`config.mk`:
```
export PLATFORM = ihp-sg13g2
export DESIGN_NAME = bcd_to_binary_seq
export DESIGN_NICKNAME = d
export VERILOG_FILES = /design/src/rtl/bcd_pkg.sv /design/src/rtl/bcd_mac10.sv /design/src/rtl/bcd_to_binary_seq.sv
export SDC_FILE = /design/constraint.sdc
export NUM_CORES = 1
export LEC_CHECK = 0
export BUFFER_PORTS_ARGS = -buffer_cell sg13g2_buf_2
export CORE_MARGIN = 25
export CORE_UTILIZATION = 60
export CTS_BUF_LIST = sg13g2_buf_16
export DETAILED_ROUTE_END_ITERATION = 8
export PLACE_DENSITY = 0.86
export SYNTH_ARGS = -nofsm -noshare
export SYNTH_HDL_FRONTEND = slang
export SYNTH_SLANG_ARGS = --single-unit
```
`constraint.sdc`:
```
create_clock -name Clk -period 4.96 [get_ports Clk]
set_input_delay 0.992 -clock Clk [delete_from_list [all_inputs] [get_ports Clk]]
set_output_delay 0.992 -clock Clk [all_outputs]
set_load 0.05 [all_outputs]
```
`src/rtl/bcd_pkg.sv`:
```
// Shared BCD definitions: digit count, result width, digit type and the
// converter state encoding. Also used by the binary-to-BCD display block.
package bcd_pkg;

  localparam int DIGITS    = 9;
  localparam int BIN_WIDTH = 30;
  localparam int IDX_W     = 4;

  typedef logic [3:0] bcd_digit_t;
  typedef bcd_digit_t [DIGITS-1:0] bcd_word_t;

  typedef enum logic [1:0] {
    IDLE = 2'd0,
    LOAD = 2'd1,
    CONV = 2'd2,
    DONE = 2'd3
  } bcd_state_t;

  // True when any digit of the word lies outside 0..9.
  function automatic logic any_bad_digit(input bcd_word_t w);
    logic bad;
    bad = 1'b0;
    for (int i = 0; i < DIGITS; i++) begin
      if (w[i] > 4'd9) bad = 1'b1;
    end
    return bad;
  endfunction

endpackage

```
`src/rtl/bcd_mac10.sv`:
```
// Combinational acc*10 + digit using two shifts and two adds.
module bcd_mac10
  import bcd_pkg::*;
(
  input  logic [BIN_WIDTH-1:0] acc_i,
  input  bcd_digit_t           digit_i,
  output logic [BIN_WIDTH-1:0] acc_o
);

  // Sum is formed four bits wider and truncated; the top bits are only
  // reachable with non-decimal digits, whose result is discarded anyway.
  assign acc_o = BIN_WIDTH'(({4'b0000, acc_i} << 3)
                          + ({4'b0000, acc_i} << 1)
                          + {{BIN_WIDTH{1'b0}}, digit_i});

endmodule

```
`src/rtl/bcd_to_binary_seq.sv`:
```
// Sequential 9-digit BCD to 30-bit binary converter, one digit per clock,
// most-significant digit first, with a one-cycle done pulse and error flag.
module bcd_to_binary_seq
  import bcd_pkg::*;
(
  input  logic                 Clk,
  input  logic                 Reset,
  input  logic                 enable,
  input  logic [3:0]           BCD0,
  input  logic [3:0]           BCD1,
  input  logic [3:0]           BCD2,
  input  logic [3:0]           BCD3,
  input  logic [3:0]           BCD4,
  input  logic [3:0]           BCD5,
  input  logic [3:0]           BCD6,
  input  logic [3:0]           BCD7,
  input  logic [3:0]           BCD8,
  output logic [BIN_WIDTH-1:0] binary,
  output logic                 busy,
  output logic                 done,
  output logic                 error
);

  bcd_state_t           state_q, state_d;
  logic [IDX_W-1:0]     idx_q, idx_d;
  logic [BIN_WIDTH-1:0] acc_q, acc_d;
  bcd_word_t            cap_q, cap_d;
  logic                 err_q, err_d;
  logic [BIN_WIDTH-1:0] binary_q, binary_d;
  logic                 error_q, error_d;
  logic                 done_q, done_d;
  logic [BIN_WIDTH-1:0] mac_acc;

  bcd_mac10 u_mac (
    .acc_i   (acc_q),
    .digit_i (cap_q[idx_q]),
    .acc_o   (mac_acc)
  );

  always_comb begin
    state_d  = state_q;
    idx_d    = idx_q;
    acc_d    = acc_q;
    cap_d    = cap_q;
    err_d    = err_q;
    binary_d = binary_q;
    error_d  = error_q;
    done_d   = 1'b0;
    case (state_q)
      IDLE: begin
        if (enable) begin
          cap_d   = {BCD8, BCD7, BCD6, BCD5, BCD4, BCD3, BCD2, BCD1, BCD0};
          acc_d   = '0;
          err_d   = 1'b0;
          idx_d   = IDX_W'(DIGITS - 1);
          state_d = LOAD;
        end
      end
      LOAD: begin
        err_d   = err_q | any_bad_digit(cap_q);
        state_d = CONV;
      end
      CONV: begin
        acc_d = mac_acc;
        if (idx_q == '0) begin
          state_d = DONE;
        end else begin
          idx_d = idx_q - 1'b1;
        end
      end
      DONE: begin
        binary_d = err_q ? '0 : acc_q;
        error_d  = err_q;
        done_d   = 1'b1;
        state_d  = IDLE;
      end
      default: state_d = IDLE;
    endcase
  end

  // Control, accumulator and output registers
  always_ff @(posedge Clk) begin
    if (Reset) begin
      state_q  <= IDLE;
      idx_q    <= '0;
      acc_q    <= '0;
      err_q    <= 1'b0;
      binary_q <= '0;
      error_q  <= 1'b0;
      done_q   <= 1'b0;
    end else begin
      state_q  <= state_d;
      idx_q    <= idx_d;
      acc_q    <= acc_d;
      err_q    <= err_d;
      binary_q <= binary_d;
      error_q  <= error_d;
      done_q   <= done_d;
    end
  end

  // Digit capture register; only ever read after a fresh capture
  always_ff @(posedge Clk) begin
    cap_q <= cap_d;
  end

  assign busy   = (state_q == LOAD) || (state_q == CONV);
  assign done   = done_q;
  assign binary = binary_q;
  assign error  = error_q;

endmodule
```
`ihp-sg13g2_excerpts/config.mk`:
```
# Some lines of ihp-sg13g2/config.mk
# The design's config.mk overrides what is set with ?=.
export DONT_USE_CELLS += \
sg13g2_lgcp_1 \
sg13g2_sighold \
sg13g2_slgcp_1 \
sg13g2_dfrbp_2
export CORE_MARGIN ?= 17.5
export PLACE_DENSITY ?= 0.65
export MIN_ROUTING_LAYER    ?= Metal2
export MAX_ROUTING_LAYER    ?= Metal5
```
`ihp-sg13g2_excerpts/tech.lef`:
```
# Some lines of ihp-sg13g2/lef/sg13g2_tech.lef
LAYER Metal1
  TYPE ROUTING ;
  DIRECTION HORIZONTAL ;
  PITCH 0.42 ;
  WIDTH 0.16 ;
END Metal1
LAYER Metal2
  TYPE ROUTING ;
  DIRECTION VERTICAL ;
  PITCH 0.48 ;
  WIDTH 0.20 ;
END Metal2
LAYER Metal3
  TYPE ROUTING ;
  DIRECTION HORIZONTAL ;
  PITCH 0.42 ;
  WIDTH 0.20 ;
END Metal3
LAYER Metal4
  TYPE ROUTING ;
  DIRECTION VERTICAL ;
  PITCH 0.48 ;
  WIDTH 0.20 ;
END Metal4
LAYER Metal5
  TYPE ROUTING ;
  DIRECTION HORIZONTAL ;
  PITCH 0.42 ;
  WIDTH 0.20 ;
END Metal5
# Some lines of ihp-sg13g2/lef/sg13g2_stdcell.lef
SITE CoreSite
  CLASS CORE ;
  SIZE 0.48 BY 3.78 ;
END CoreSite
```
`ihp-sg13g2_excerpts/setRC.tcl`:
```
# Some lines of ihp-sg13g2/setRC.tcl
# Resistance in kohm and capacitance in pF, per um of wire. Final timing uses extracted values instead.
set_layer_rc -layer Metal2 -resistance 2.53519E-03 -capacitance 1.69121E-04
set_layer_rc -layer Metal3 -resistance 1.54329E-03 -capacitance 1.82832E-04
set_layer_rc -layer Metal4 -resistance 6.31424E-04 -capacitance 1.66454E-04
set_layer_rc -layer Metal5 -resistance 6.84051E-04 -capacitance 8.57431E-05
set_wire_rc -signal -resistance 2.07259E-03 -capacitance 1.73072E-04
set_wire_rc -clock -resistance 2.48603E-03 -capacitance 1.44812E-04
```
`ihp-sg13g2_excerpts/cells.lib`:
```
/* Parts of the Liberty data used for synthesis and timing (excerpt, values as in the source).
   Cells: for some kinds of gate, the type with the most instances after synthesis of run 1. Some
   cells of the worst setup path after layout of run 1 are included. Some of that path's arcs have
   their delay table, with only the index points near the path's slews and loads. Of an arc's
   conditions, only those that set its delay on the path are kept. Other cells, attributes and
   tables are omitted. */
/* ihp-sg13g2/lib/sg13g2_stdcell_typ_1p20V_25C.lib */
library (sg13g2_stdcell_typ_1p20V_25C) {
  delay_model : table_lookup;
  capacitive_load_unit (1,pf);
  leakage_power_unit : "1pW";
  time_unit : "1ns";
  voltage_unit : "1V";
  nom_temperature : 25;
  nom_voltage : 1.2;
  operating_conditions (sg13g2_stdcell_typ_1p20V_25C) {
    process : 1;
    temperature : 25;
    voltage : 1.2;
  }
  lu_table_template (TIMING_DELAY_7x7ds1) {
    variable_1 : input_net_transition;
    variable_2 : total_output_net_capacitance;
  }
  cell (sg13g2_a21o_1) {
    area : 12.7008;
    pin (X) {
      direction : "output";
      function : "((A1*A2)+B1)";
      max_capacitance : 0.3;
      timing () {
        related_pin : "A1";
        timing_sense : positive_unate;
        timing_type : combinational;
        when : "!B1";
        cell_fall (TIMING_DELAY_7x7ds1) {
          index_1 ("0.0186, 0.0966, 0.174, 0.3294");
          index_2 ("0.0234, 0.039, 0.0648");
          values ( \
            "0.15567, 0.191379, 0.249237", \
            "0.18623, 0.222115, 0.27992", \
            "0.208081, 0.244239, 0.302252", \
            "0.24099, 0.277612, 0.336056" \
          );
        }
      }
    }
    pin (A1) {
      direction : "input";
      capacitance : 0.00271758;
      rise_capacitance : 0.00270998;
      fall_capacitance : 0.00272519;
    }
    pin (A2) {
      direction : "input";
      capacitance : 0.00280734;
      rise_capacitance : 0.00285139;
      fall_capacitance : 0.00276328;
    }
    pin (B1) {
      direction : "input";
      capacitance : 0.00263163;
      rise_capacitance : 0.00269596;
      fall_capacitance : 0.00256731;
    }
  }
  cell (sg13g2_a21oi_1) {
    area : 9.072;
    cell_leakage_power : 114.477;
    pin (Y) {
      direction : "output";
      function : "!((A1*A2)+B1)";
      max_capacitance : 0.3;
    }
    pin (A1) {
      direction : "input";
      capacitance : 0.00301392;
      rise_capacitance : 0.00298592;
      fall_capacitance : 0.00304192;
    }
    pin (A2) {
      direction : "input";
      capacitance : 0.00304949;
      rise_capacitance : 0.00309582;
      fall_capacitance : 0.00300316;
    }
    pin (B1) {
      direction : "input";
      capacitance : 0.00287829;
      rise_capacitance : 0.0029488;
      fall_capacitance : 0.00280779;
    }
  }
  cell (sg13g2_and4_1) {
    area : 14.5152;
    pin (X) {
      direction : "output";
      function : "(A*B*C*D)";
      max_capacitance : 0.3;
      timing () {
        related_pin : "D";
        timing_sense : positive_unate;
        timing_type : combinational;
        cell_fall (TIMING_DELAY_7x7ds1) {
          index_1 ("0.0186, 0.0966");
          index_2 ("0.001, 0.0234");
          values ( \
            "0.0755129, 0.13527", \
            "0.115428, 0.175677" \
          );
        }
      }
    }
    pin (A) {
      direction : "input";
      capacitance : 0.00236977;
      rise_capacitance : 0.0023564;
      fall_capacitance : 0.00238314;
    }
    pin (B) {
      direction : "input";
      capacitance : 0.00249579;
      rise_capacitance : 0.00253026;
      fall_capacitance : 0.00246131;
    }
    pin (C) {
      direction : "input";
      capacitance : 0.00249119;
      rise_capacitance : 0.00253497;
      fall_capacitance : 0.00244741;
    }
    pin (D) {
      direction : "input";
      capacitance : 0.00249915;
      rise_capacitance : 0.00255237;
      fall_capacitance : 0.00244592;
    }
  }
  cell (sg13g2_dfrbpq_1) {
    area : 48.9888;
    cell_leakage_power : 510.516;
    pin (Q) {
      direction : "output";
      function : "IQ";
      max_capacitance : 0.3;
    }
    pin (CLK) {
      direction : "input";
      capacitance : 0.00276968;
      rise_capacitance : 0.00296935;
      fall_capacitance : 0.00253673;
    }
    pin (D) {
      direction : "input";
      capacitance : 0.00141962;
      rise_capacitance : 0.00140953;
      fall_capacitance : 0.00142972;
    }
    pin (RESET_B) {
      direction : "input";
      capacitance : 0.00508666;
      rise_capacitance : 0.00509659;
      fall_capacitance : 0.00507838;
    }
    ff (IQ,IQN) {
      clear : "RESET_B'";
      clocked_on : "CLK";
      next_state : "D";
    }
  }
  cell (sg13g2_mux2_1) {
    area : 18.144;
    pin (X) {
      direction : "output";
      function : "(!S*A0)+(S*A1)";
      max_capacitance : 0.3;
      timing () {
        related_pin : "S";
        timing_sense : negative_unate;
        timing_type : combinational;
        when : "(A0 * !A1)";
        cell_fall (TIMING_DELAY_7x7ds1) {
          index_1 ("0.174, 0.3294");
          index_2 ("0.001, 0.0234");
          values ( \
            "0.193266, 0.259153", \
            "0.223782, 0.289763" \
          );
        }
      }
    }
    pin (A0) {
      direction : "input";
      capacitance : 0.00278055;
      rise_capacitance : 0.00282301;
      fall_capacitance : 0.00273808;
    }
    pin (A1) {
      direction : "input";
      capacitance : 0.00288461;
      rise_capacitance : 0.0029269;
      fall_capacitance : 0.00284232;
    }
    pin (S) {
      direction : "input";
      capacitance : 0.00505031;
      rise_capacitance : 0.00509659;
      fall_capacitance : 0.00500403;
    }
  }
  cell (sg13g2_nand2_1) {
    area : 7.2576;
    cell_leakage_power : 81.2456;
    pin (Y) {
      direction : "output";
      function : "!(A*B)";
      max_capacitance : 0.3;
    }
    pin (A) {
      direction : "input";
      capacitance : 0.00288593;
      rise_capacitance : 0.00292764;
      fall_capacitance : 0.00284422;
    }
    pin (B) {
      direction : "input";
      capacitance : 0.00297812;
      rise_capacitance : 0.00309603;
      fall_capacitance : 0.0028602;
    }
  }
  cell (sg13g2_nand3_1) {
    area : 9.072;
    pin (Y) {
      direction : "output";
      function : "!(A*B*C)";
      max_capacitance : 0.3;
      timing () {
        related_pin : "C";
        timing_sense : negative_unate;
        timing_type : combinational;
        cell_fall (TIMING_DELAY_7x7ds1) {
          index_1 ("0.0966, 0.174");
          index_2 ("0.001, 0.0234");
          values ( \
            "0.0828929, 0.223763", \
            "0.099889, 0.250183" \
          );
        }
      }
    }
    pin (A) {
      direction : "input";
      capacitance : 0.00287977;
      rise_capacitance : 0.00291574;
      fall_capacitance : 0.0028438;
    }
    pin (B) {
      direction : "input";
      capacitance : 0.00300949;
      rise_capacitance : 0.00311491;
      fall_capacitance : 0.00290407;
    }
    pin (C) {
      direction : "input";
      capacitance : 0.00297917;
      rise_capacitance : 0.00310025;
      fall_capacitance : 0.00285809;
    }
  }
  cell (sg13g2_o21ai_1) {
    area : 9.072;
    cell_leakage_power : 126.64;
    pin (Y) {
      direction : "output";
      function : "!((A1+A2)*B1)";
      max_capacitance : 0.3;
      timing () {
        related_pin : "A2";
        timing_sense : negative_unate;
        timing_type : combinational;
        cell_rise (TIMING_DELAY_7x7ds1) {
          index_1 ("0.0186, 0.0966, 0.174");
          index_2 ("0.001, 0.0234");
          values ( \
            "0.0584838, 0.216364", \
            "0.0878974, 0.251992", \
            "0.108542, 0.286795" \
          );
        }
      }
    }
    pin (A1) {
      direction : "input";
      capacitance : 0.00337155;
      rise_capacitance : 0.00346418;
      fall_capacitance : 0.00327892;
    }
    pin (A2) {
      direction : "input";
      capacitance : 0.0033406;
      rise_capacitance : 0.00352754;
      fall_capacitance : 0.00315366;
    }
    pin (B1) {
      direction : "input";
      capacitance : 0.00320963;
      rise_capacitance : 0.00329962;
      fall_capacitance : 0.00311964;
    }
  }
  cell (sg13g2_or3_1) {
    area : 12.7008;
    pin (X) {
      direction : "output";
      function : "(A+B+C)";
      max_capacitance : 0.3;
      timing () {
        related_pin : "B";
        timing_sense : positive_unate;
        timing_type : combinational;
        cell_rise (TIMING_DELAY_7x7ds1) {
          index_1 ("0.0966, 0.174, 0.3294");
          index_2 ("0.001, 0.0234");
          values ( \
            "0.100845, 0.168181", \
            "0.126526, 0.195142", \
            "0.163857, 0.234807" \
          );
        }
      }
    }
    pin (A) {
      direction : "input";
      capacitance : 0.00259423;
      rise_capacitance : 0.00260481;
      fall_capacitance : 0.00258366;
    }
    pin (B) {
      direction : "input";
      capacitance : 0.00252763;
      rise_capacitance : 0.00256438;
      fall_capacitance : 0.00249088;
    }
    pin (C) {
      direction : "input";
      capacitance : 0.00240308;
      rise_capacitance : 0.00249939;
      fall_capacitance : 0.00230678;
    }
  }
}
```
* Cells and area after synthesis of run 1, for the excerpt's cell types
** Instances and area
- a21oi_1 :: number 119, area 1079.6 µm²
- nand2_1 :: number 110, area 798.3 µm²
- dfrbpq_1 :: number 105, area 5143.8 µm²
- o21ai_1 :: number 84, area 762.0 µm²
- mux2_1 :: number 56, area 1016.1 µm²
- nand3_1 :: number 49, area 444.5 µm²
- a21o_1 :: number 16, area 203.2 µm²
- or3_1 :: number 11, area 139.7 µm²
- and4_1 :: number 4, area 58.1 µm²
- types not in the excerpt (25) :: number 480, area 4696.7 µm²
- all cells :: number 1034, area 14342.1 µm²

* Slew, load and delay along the final worst setup path of run 1
With extracted wires. A load is pins plus wire; the timer also models wire resistance, so a delay can differ from the table's value at that load.
** Start of the path
- Path kind :: reg-to-reg
- Clock arrival at the launching flip-flop :: 0.2207 ns
** Arc by arc
- dfrbpq_1 :: timing arc CLK to Q, edge in and out rise to rise, input wire delay 0.0000 ns, slew at the input 0.0253 ns, output load 0.0374 pF, arc delay 0.2633 ns
- buf_1 :: timing arc A to X, edge in and out rise to rise, input wire delay 0.0009 ns, slew at the input 0.1569 ns, output load 0.0495 pF, arc delay 0.2386 ns
- mux2_1 :: timing arc S to X, edge in and out rise to fall, input wire delay 0.0007 ns, slew at the input 0.2066 ns, output load 0.0068 pF, arc delay 0.2168 ns
- mux4_1 :: timing arc A2 to X, edge in and out fall to fall, input wire delay 0.0001 ns, slew at the input 0.0452 ns, output load 0.0044 pF, arc delay 0.1930 ns
- a22oi_1 :: timing arc B1 to Y, edge in and out fall to rise, input wire delay 0.0000 ns, slew at the input 0.0446 ns, output load 0.0163 pF, arc delay 0.1587 ns
- nand3_1 :: timing arc C to Y, edge in and out rise to fall, input wire delay 0.0002 ns, slew at the input 0.1695 ns, output load 0.0072 pF, arc delay 0.1405 ns
- and4_1 :: timing arc D to X, edge in and out fall to fall, input wire delay 0.0000 ns, slew at the input 0.0915 ns, output load 0.0063 pF, arc delay 0.1271 ns
- or4_1 :: timing arc C to X, edge in and out fall to fall, input wire delay 0.0000 ns, slew at the input 0.0335 ns, output load 0.0253 pF, arc delay 0.2627 ns
- a21o_1 :: timing arc A1 to X, edge in and out fall to fall, input wire delay 0.0003 ns, slew at the input 0.1103 ns, output load 0.0317 pF, arc delay 0.2089 ns
- a21o_1 :: timing arc A2 to X, edge in and out fall to fall, input wire delay 0.0005 ns, slew at the input 0.1093 ns, output load 0.0241 pF, arc delay 0.2024 ns
- o21ai_1 :: timing arc A2 to Y, edge in and out fall to rise, input wire delay 0.0001 ns, slew at the input 0.0870 ns, output load 0.0068 pF, arc delay 0.1265 ns
- nand4_1 :: timing arc B to Y, edge in and out rise to fall, input wire delay 0.0001 ns, slew at the input 0.1072 ns, output load 0.0143 pF, arc delay 0.2098 ns
- nor3_1 :: timing arc B to Y, edge in and out fall to rise, input wire delay 0.0002 ns, slew at the input 0.1890 ns, output load 0.0073 pF, arc delay 0.1746 ns
- or3_1 :: timing arc B to X, edge in and out rise to rise, input wire delay 0.0001 ns, slew at the input 0.1401 ns, output load 0.0020 pF, arc delay 0.1182 ns
** At the end point
- Arrival :: 2.8649 ns
- Required time :: 5.0652 ns
- Setup slack :: 2.2003 ns

==> results.json, run 1 <==
{
  "status": "finished with violations",
  "violations": "fanout limit",
  "cts_max_level": 4,
  "start_util": 0.616,
  "cts_resized": 0,
  "grt_max_degree": 17,
  "drv_cap": 0,
  "grt_pass1_wl_um": 48200,
  "via_per_inst": 6.33,
  "muxShareOfSynthArea": 0.0762,
  "grt_overflow_total": 0,
  "synth.top_cell.area_share": 0.359,
  "syn_to_final_growth_pct": 14.6,
  "finalHoldViolations": 0,
  "setup_violations": 0,
  "tightest_slew_ps": 451,
  "wl_per_cell_um": 24.4,
  "grt_pass1_vias": 7444,
  "worstSetupEndpointType": "register",
  "path_common_cell": "a21o_1",
  "cts_tree": "built",
  "setup_tns_ps": 0,
  "routed_wl_um": 30000,
  "crit_fanout": 8,
  "tapCellCount": 0,
  "worstSetupPathType": "reg2reg",
  "fin_area_mm2": 0.0164,
  "rows": 40,
  "grt_usage": 0.0967,
  "first_pass_iters": 5,
  "syn_area_per_cell_um2": 13.9,
  "cts_made_buffers": 17,
  "rrSetupSlack_ps": 2200,
  "fin_crit_ps": 2760,
  "ios": 72,
  "clk_pin_slew_ps": 30,
  "clk_latency_ps": 220,
  "worstPathRequired_ps": 5070,
  "chipHeight_um": 205,
  "dp_hpwl_um": 23600,
  "max-slew-margin-rel": 0.820,
  "skew_ps": 4.73,
  "fmax_ghz": 0.362,
  "yosys_warnings": 1,
  "synth_top_area_cell": "dfrbpq_1",
  "port_buffers": 71,
  "leakage_nw": 514,
  "post-cts-setup-buffers": 0,
  "yosys.area_share.simple": 0.260,
  "synth_xor_area_frac": 0.0698,
  "drive_gt1_frac": 0.0749,
  "synth_cells": 1034,
  "fillers": 1123,
  "slowest_delay_ps": 260,
  "die-area_mm2": 0.0419,
  "cts.root.buffer_cell": "buf_16",
  "rsz0062_at_grt": "false",
  "path_cells": "buf_1 -> mux2_1 -> mux4_1 -> a22oi_1 -> nand3_1 -> and4_1 -> or4_1 -> a21o_1 -> a21o_1 -> o21ai_1 -> nand4_1 -> nor3_1 -> or3_1",
  "clockBufferDepth": 2,
  "drc": 0,
  "drtAntennaViolNets": 0,
  "powerDensity_mw_per_mm2": 139,
  "fanout_violations": 1,
  "drt_iter0_drc": 565,
  "layout.nets": 1262,
  "cp_slowest_cell": "dfrbpq_1",
  "slew_violations": 0,
  "cp-start-kind": "register",
  "final.hold.worst_slack_ps": 294,
  "ir_worst_vdd_mv": 5.06,
  "yosysSeqAreaShare": 0.359,
  "hold_class": "reg2reg",
  "final_cell_mix": "119 x a21oi_1, 110 x nand2_1, 105 x dfrbpq_1, 105 x tiehi, 94 x buf_1",
  "route.vias.total": 7773,
  "synth_comb_area_leader": "simple AND/OR/NAND/NOR gates",
  "die_w_um": 205,
  "arrival_ps": 2860,
  "final_common_cell": "a21oi_1",
  "place_area_mm2": 0.0156,
  "synth.distinct_cells": 34,
  "antenna_found_initial": 0,
  "period_share": 0.556,
  "yosys_register_bits": 105,
  "routabilityCongestion": 0.521,
  "n_antenna_cell": 0,
  "cts-hold-fix-buffers": 0,
  "core_mm2": 0.0233,
  "syn_area_mm2": 0.0143,
  "clkSinkCount": 105,
  "synth_compound_area_frac": 0.167,
  "ys_top_cells_by_area": "dfrbpq_1 36%, a21oi_1 7.5%, mux2_1 7.1%, nand2_1 5.6%, o21ai_1 5.3%"
}
[metrics by stage]
stage          total power, mW  instances   util  setup slack, ps
2_1_floorplan             1.46       1138      -             2760
3_3_place_gp              1.52       1204  0.671             2440
3_5_place_dp              1.53       1204  0.671             2350
4_1_cts                   2.29       1228  0.706             2270
5_1_grt                   2.35       1228  0.706             2050
6_report                  2.28       1228  0.706             2200
[final cells by class]
type / count / area [um2] / share of cell area
sequential: 105 / 5140 / 0.313
inverter: 33 / 180 / 0.0109
multi-input combinational: 796 / 8220 / 0.500
timing repair buffer: 165 / 1330 / 0.0807
clock buffer: 17 / 771 / 0.0469
tie: 105 / 762 / 0.0463
clock inverter: 7 / 38.1 / 0.00232
[final timing paths]
kind / from / to / cells past startpoint
worst max-delay path: idx_q[2]$_SDFFE_PP0P_ / acc_q[23]$_SDFFE_PP0P_ / 13
worst min-delay path: binary[28]$_SDFFE_PP0P_ / binary[28]$_SDFFE_PP0P_ / 2
worst max register to register: idx_q[2]$_SDFFE_PP0P_ / acc_q[23]$_SDFFE_PP0P_ / 13
worst min register to register: binary[28]$_SDFFE_PP0P_ / binary[28]$_SDFFE_PP0P_ / 2
[power by group]
group | switching (mW) | internal, mW
combinational | 0.126 | 0.113
clock | 0.253 | 0.499
sequential | 0.0465 | 1.24
total | 0.425 | 1.85
[cells by family (layout without fill, tap and decap cells)]
logic type | after synthesis | in the layout
other | 1 | 105
XOR/XNOR | 69 | 69
buffers and inverters | 132 | 222
AO/OA/AOI/OAI | 248 | 248
multiplexers | 58 | 58
AND/OR/NAND/NOR | 421 | 421
flip-flops | 105 | 105
[synth_stat cells (all sizes together)]
| cell | instances |
|---|---|
| or3 | 11 |
| or2 | 9 |
| a21oi | 119 |
| nor2b | 17 |
| o21ai | 84 |
| and3 | 12 |
| nor3 | 49 |
| nand3b | 20 |
| nor4 | 10 |
| mux4 | 2 |
| tiehi | 1 |
| inv | 33 |
| nand2 | 110 |
| a21o | 16 |
| mux2 | 56 |
| a221oi | 9 |
| xor2 | 29 |
| nor2 | 78 |
| and4 | 4 |
| a22oi | 20 |
| nand3 | 49 |
| buf | 99 |
| nand2b | 22 |
| xnor2 | 40 |
| nand4 | 13 |
| or4 | 2 |
| dfrbpq | 105 |
| and2 | 15 |
[worst max-delay path, delay by kind of cell, from the launching register on]
kind	cells	cell delay, ps
flops	1	260
buf+inv	1	240
simple gates	6	1030
mux	2	410
compound gates	4	700
[flip-flops by register name, summed over array words and instances, names as in the netlist]
signal and cells:
cap_q 36, acc_q 30, binary 30, idx_q 4, state_q 2, done 1, err_q 1, error 1
[per-layer routing]
| layer | global-route usage | up-vias | routed length, um |
|---|---|---|---|
| Metal3 | 0.145 | 329 | 12900 |
| Metal1 | - | 3934 | - |
| Metal5 | 0 | - | 0 |
| Metal2 | 0.249 | 3510 | 15200 |
| Metal4 | 0.00556 | 0 | 2010 |
(Power assumes the default switching activity.)
==> run 2: changes to the inputs <==
clock period = 2.7 ns   (was 4.96 ns; I/O delays follow)
==> run 2 against run 1 <==
The flow still finishes with violations (fanout limit); via count is 0.62% higher; clock skew barely moved; count of clock-buffer cells in the layout is the same; global-route usage about the same; total power increased by 84%; non-clock buffer count up 8; sequential power increased by 84%; core utilization up 0.26 points; critical endpoint unchanged; clock power is 85% higher; hold slack got worse by 1.5 ps; critical path type unchanged.
==> results.json, run 2 (synthesis results as in run 1) <==
{
  "status": "finished with violations",
  "violations": "fanout limit",
  "powerDensity_mw_per_mm2": 255,
  "setup_tns_ps": 0,
  "grt_overflow_total": 0,
  "die-area_mm2": 0.0419,
  "timing.rr.start": "idx_q[2]$_SDFFE_PP0P_",
  "setup_violations": 0,
  "cts_made_buffers": 17,
  "period_share": 0.920,
  "wl_metal4_um": 1920,
  "worstPathRequired_ps": 2800,
  "final_common_cell": "a21oi_1",
  "r2r_end": "acc_q[23]$_SDFFE_PP0P_",
  "first_pass_iters": 4,
  "antenna_found_initial": 0,
  "chipHeight_um": 205,
  "drt_iter0_drc": 616,
  "seq_power_share": 0.564,
  "die_w_um": 205,
  "rrSetupSlack_ps": 220,
  "finish.utilization": 0.708,
  "hold_class": "reg2reg",
  "seqCellArea_mm2": 0.00514,
  "ir_worst_vdd_mv": 4.38,
  "cts.root.buffer_cell": "buf_16",
  "clk_latency_ps": 220,
  "worstHoldPathCells": 2,
  "grt_pass1_vias": 7525,
  "slew_violations": 0,
  "power_mw": 4.20,
  "cts_tree": "built",
  "dpl.cell_count": 1212,
  "fin_crit_ps": 2480,
  "drtAntennaViolNets": 0,
  "cp-start-kind": "register",
  "tightest_slew_ps": 655,
  "port_buffers": 71,
  "cts_max_level": 4,
  "leakage_nw": 523,
  "route.vias.total": 7821,
  "final_cell_mix": "119 x a21oi_1, 110 x nand2_1, 105 x dfrbpq_1, 105 x tiehi, 101 x buf_1",
  "worstSetupPathType": "reg2reg",
  "layout.nets": 1270,
  "via_per_inst": 6.33,
  "cts_resized": 0,
  "n_antenna_cell": 0,
  "clockBufferDepth": 2,
  "drc": 0,
  "p_sw_mw": 0.798,
  "worstSetupEndpointType": "register",
  "drive_gt1_frac": 0.0752,
  "clk_pin_slew_ps": 30,
  "skew_ps": 4.46,
  "grt_pass1_wl_um": 48400,
  "sw_frac_of_total": 0.190,
  "clkSinkCount": 105,
  "ios": 72,
  "arrival_ps": 2590,
  "clockPowerShare": 0.330,
  "stdcell_count": 1236,
  "post-cts-setup-buffers": 0,
  "start_util": 0.616,
  "wl_metal3_um": 13000,
  "core_mm2": 0.0233,
  "largest_reg_flops": 36,
  "metal2Wirelength_um": 15400,
  "fanout_violations": 1,
  "routed_wl_um": 30300,
  "dp_hpwl_um": 24100,
  "syn_to_final_growth_pct": 15.1,
  "multi_input_area_mm2": 0.00822,
  "rsz0062_at_grt": "false",
  "pwr-share-comb": 0.106,
  "wl_per_cell_um": 24.6,
  "crit_fanout": 8,
  "grt_max_degree": 17,
  "rows": 40,
  "max_flop_register": "cap_q",
  "max-slew-margin-rel": 0.739,
  "grt_usage": 0.0967,
  "routabilityCongestion": 0.533,
  "hp-start": "binary[28]$_SDFFE_PP0P_",
  "tapCellCount": 0,
  "fillers": 1073,
  "r2r_cells": 13,
  "finalHoldViolations": 0,
  "drv_cap": 0,
  "p_int_mw": 3.40,
  "hold_end": "binary[28]$_SDFFE_PP0P_",
  "cts-hold-fix-buffers": 0,
  "fmax_ghz": 0.402
}
-- run 2: cell types whose count changed in the layout (fill, tap and decap cells not counted), sizes merged --
| cell | delta |
|---|---|
| buf | +8 |
-- run 2: worst max-delay path: stages, from the launching register on --
cell,delay (ps)
dfrbpq_1,210
buf_2,160
mux2_1,190
mux4_1,200
a22oi_1,160
nand3_1,140
and4_1,130
or4_1,270
a21o_1,210
a21o_1,200
o21ai_1,110
nand4_1,150
and3_1,120
or3_1,140
-- run 2: worst max path at each step --
stage / startpoint / slack, ps / endpoint
after floorplan: idx_q[2]$_SDFFE_PP0P_ / 500 / acc_q[23]$_SDFFE_PP0P_
after global placement: idx_q[2]$_SDFFE_PP0P_ / 280 / acc_q[23]$_SDFFE_PP0P_
after detailed placement: idx_q[2]$_SDFFE_PP0P_ / 190 / acc_q[23]$_SDFFE_PP0P_
after CTS: idx_q[2]$_SDFFE_PP0P_ / 180 / acc_q[23]$_SDFFE_PP0P_
after global routing: idx_q[2]$_SDFFE_PP0P_ / 80 / acc_q[23]$_SDFFE_PP0P_
final: idx_q[2]$_SDFFE_PP0P_ / 220 / acc_q[23]$_SDFFE_PP0P_
-- run 2: metal layers --
| layer | share of wire | global-route usage |
|---|---|---|
| Metal4 | 0.063 | 0.00451 |
| Metal3 | 0.43 | 0.146 |
| Metal5 | 0.000066 | 0 |
| Metal2 | 0.51 | 0.248 |
-- run 2: layout make-up --
cell class / count / area share
multi-input cells: 796 / 0.498
tie cells: 105 / 0.0462
repair buffers: 173 / 0.0840
clock inverters: 7 / 0.00231
inverters: 33 / 0.0109
flip-flops and latches: 105 / 0.312
clock buffers: 17 / 0.0467
-- run 2: power by group through the flow --
stage | combinational [mW] | sequential, mW | clock [mW]
final | 0.445 | 2.37 | 1.39
after CTS | 0.437 | 2.37 | 1.40
after detailed placement | 0.432 | 2.38 | 0
after global placement | 0.417 | 2.38 | 0
after global routing | 0.485 | 2.38 | 1.46
after floorplan | 0.348 | 2.33 | 0
-- run 2: metrics by stage --
step                worst slack, ps  hold WS (ps)  instance area, um2
CTS                             185           293               16500
global route                   75.3           311               16500
floorplan                       497           289               15100
global placement                284           284               15700
detailed placement              195           285               15700
finish                          216           293               16500
==> run 3: changes to the inputs <==
MAX_ROUTING_LAYER = Metal4   (was default)
==> run 3 against run 2 <==
The run still ends with fanout limit unresolved; die area unchanged; total power barely moved; clock skew grew 8.1 ps; design area hardly changed; via count grew 0.19%; sequential power barely moved; hold slack worse by 0.78 ps; first-iteration DRC count down 14%; cell count is the same; critical endpoint unchanged; largest power group unchanged.
==> results.json, run 3 (synthesis results as in run 1) <==
{
  "slowest_delay_ps": 270,
  "worstHoldPathCells": 2,
  "grt_usage": 0.134,
  "antenna_found_initial": 0,
  "cts_resized": 0,
  "tapCellCount": 0,
  "fanout_violations": 1,
  "routed_wl_um": 30400,
  "stdcell_count": 1236,
  "start_util": 0.616,
  "cts-hold-fix-buffers": 0,
  "cts_tree": "built",
  "die_w_um": 205,
  "worstPathRequired_ps": 2810,
  "hp-start": "binary[28]$_SDFFE_PP0P_",
  "clk_pin_slew_ps": 30,
  "port_buffers": 71,
  "fmax_ghz": 0.392,
  "ios": 72,
  "ir_worst_vdd_mv": 4.39,
  "path_common_cell": "a21o_1",
  "worstSetupPathType": "reg2reg",
  "routabilityCongestion": 0.661,
  "hold_class": "reg2reg",
  "status": "finished with violations",
  "rsz0062_at_grt": "false",
  "path_cells": "buf_1 -> mux2_1 -> mux4_1 -> a22oi_1 -> nand3_1 -> and4_1 -> or4_1 -> a21o_1 -> a21o_1 -> o21ai_1 -> nand4_1 -> and3_1 -> or3_1",
  "power_mw": 4.20,
  "chipHeight_um": 205,
  "drive_gt1_frac": 0.0744,
  "cts_max_level": 4,
  "leakage_nw": 523,
  "first_pass_iters": 4,
  "powerDensity_mw_per_mm2": 255,
  "r2r_end": "acc_q[23]$_SDFFE_PP0P_",
  "r2r_cells": 13,
  "finalHoldViolations": 0,
  "cts_made_buffers": 17,
  "rows": 40,
  "via_per_inst": 6.34,
  "dp_hpwl_um": 24100,
  "tightest_slew_ps": 659,
  "route.vias.total": 7836,
  "p_int_mw": 3.40,
  "post-cts-setup-buffers": 0,
  "largest_reg_flops": 36,
  "timing.rr.start": "idx_q[2]$_SDFFE_PP0P_",
  "pre_cts_ws_ps": 195,
  "violations": "fanout limit",
  "n_antenna_cell": 0,
  "setup_ws_ps": 146,
  "seq_power_share": 0.564,
  "drv_cap": 0,
  "hold_end": "binary[28]$_SDFFE_PP0P_",
  "clockPowerShare": 0.330,
  "slew_violations": 0,
  "clockBufferDepth": 2,
  "drc": 0,
  "clkSinkCount": 105,
  "clk_latency_ps": 230,
  "sw_frac_of_total": 0.190,
  "grt_pass1_vias": 7584,
  "final_cell_mix": "119 x a21oi_1, 110 x nand2_1, 105 x dfrbpq_1, 105 x tiehi, 102 x buf_1",
  "rrSetupSlack_ps": 150,
  "wl_per_cell_um": 24.6,
  "layout.nets": 1270,
  "worstSetupEndpointType": "register",
  "grt_overflow_total": 0,
  "die-area_mm2": 0.0419,
  "dpl.cell_count": 1212,
  "core_mm2": 0.0233,
  "wl_metal3_um": 13100,
  "drtAntennaViolNets": 0,
  "final_common_cell": "a21oi_1",
  "pwr-share-comb": 0.106,
  "wl_metal4_um": 1870,
  "arrival_ps": 2660,
  "setup_violations": 0,
  "fin_crit_ps": 2550,
  "setup_tns_ps": 0,
  "syn_to_final_growth_pct": 15.0,
  "drt_iter0_drc": 531,
  "cp-start-kind": "register",
  "cp_slowest_cell": "or4_1",
  "metal2Wirelength_um": 15500,
  "max_flop_register": "cap_q",
  "grt_max_degree": 17,
  "skew_ps": 12.5,
  "grt_pass1_wl_um": 48500,
  "max-slew-margin-rel": 0.737,
  "cts.root.buffer_cell": "buf_16",
  "crit_fanout": 8,
  "p_sw_mw": 0.801,
  "period_share": 0.946
}
==> run 3: cell types whose count changed in the layout (fill, tap and decap cells not counted) <==
cell,before,now
buf_1,101,102
buf_2,72,71
==> run 3: worst max-delay path by stage <==
stage,endpoint,slack [ps],cells past startpoint,startpoint
6_report,acc_q[23]$_SDFFE_PP0P_,150,13,idx_q[2]$_SDFFE_PP0P_
5_1_grt,acc_q[23]$_SDFFE_PP0P_,10,13,idx_q[2]$_SDFFE_PP0P_
3_3_place_gp,acc_q[23]$_SDFFE_PP0P_,280,13,idx_q[2]$_SDFFE_PP0P_
4_1_cts,acc_q[23]$_SDFFE_PP0P_,180,13,idx_q[2]$_SDFFE_PP0P_
3_5_place_dp,acc_q[23]$_SDFFE_PP0P_,190,13,idx_q[2]$_SDFFE_PP0P_
2_1_floorplan,acc_q[23]$_SDFFE_PP0P_,500,16,idx_q[2]$_SDFFE_PP0P_
==> run 3: metrics by stage <==
step / instance area (um2) / hold slack, ps / utilization
after floorplan: 15100 / 289 / -
after global placement: 15700 / 284 / 0.674
after detailed placement: 15700 / 285 / 0.674
after CTS: 16500 / 293 / 0.708
after global routing: 16500 / 311 / 0.708
final: 16500 / 292 / 0.708
==> run 3: routing by layer <==
metal | global-route usage | share of wire | vias to the layer above
Metal5 | - | 0 | -
Metal4 | 0.00451 | 0.062 | 0
Metal3 | 0.147 | 0.43 | 339
Metal2 | 0.247 | 0.51 | 3546
Metal1 | - | - | 3951
==> run 3: cell type report <==
type / count / area, um2
clock buffers: 17 / 771
repair buffers: 173 / 1380
flip-flops and latches: 105 / 5140
inverters: 33 / 180
clock inverters: 7 / 38.1
multi-input cells: 796 / 8220
tie cells: 105 / 762
fillers: 1074 / 6800
==> run 3: power groups by stage <==
stage          logic [mW]  clock network (mW)  registers (mW)
6_report            0.445                1.39            2.37
5_1_grt             0.485                1.46            2.38
3_5_place_dp        0.432                   0            2.38
3_3_place_gp        0.417                   0            2.38
4_1_cts             0.437                1.40            2.37
2_1_floorplan       0.348                   0            2.33
==> run 3: critical path, delay by kind of cell, from the launching register on <==
| kind | cells | cell delay, ps |
|---|---|---|
| simple gates | 6 | 950 |
| compound gates | 4 | 680 |
| mux | 2 | 410 |
| buf+inv | 1 | 210 |
| flops | 1 | 200 |
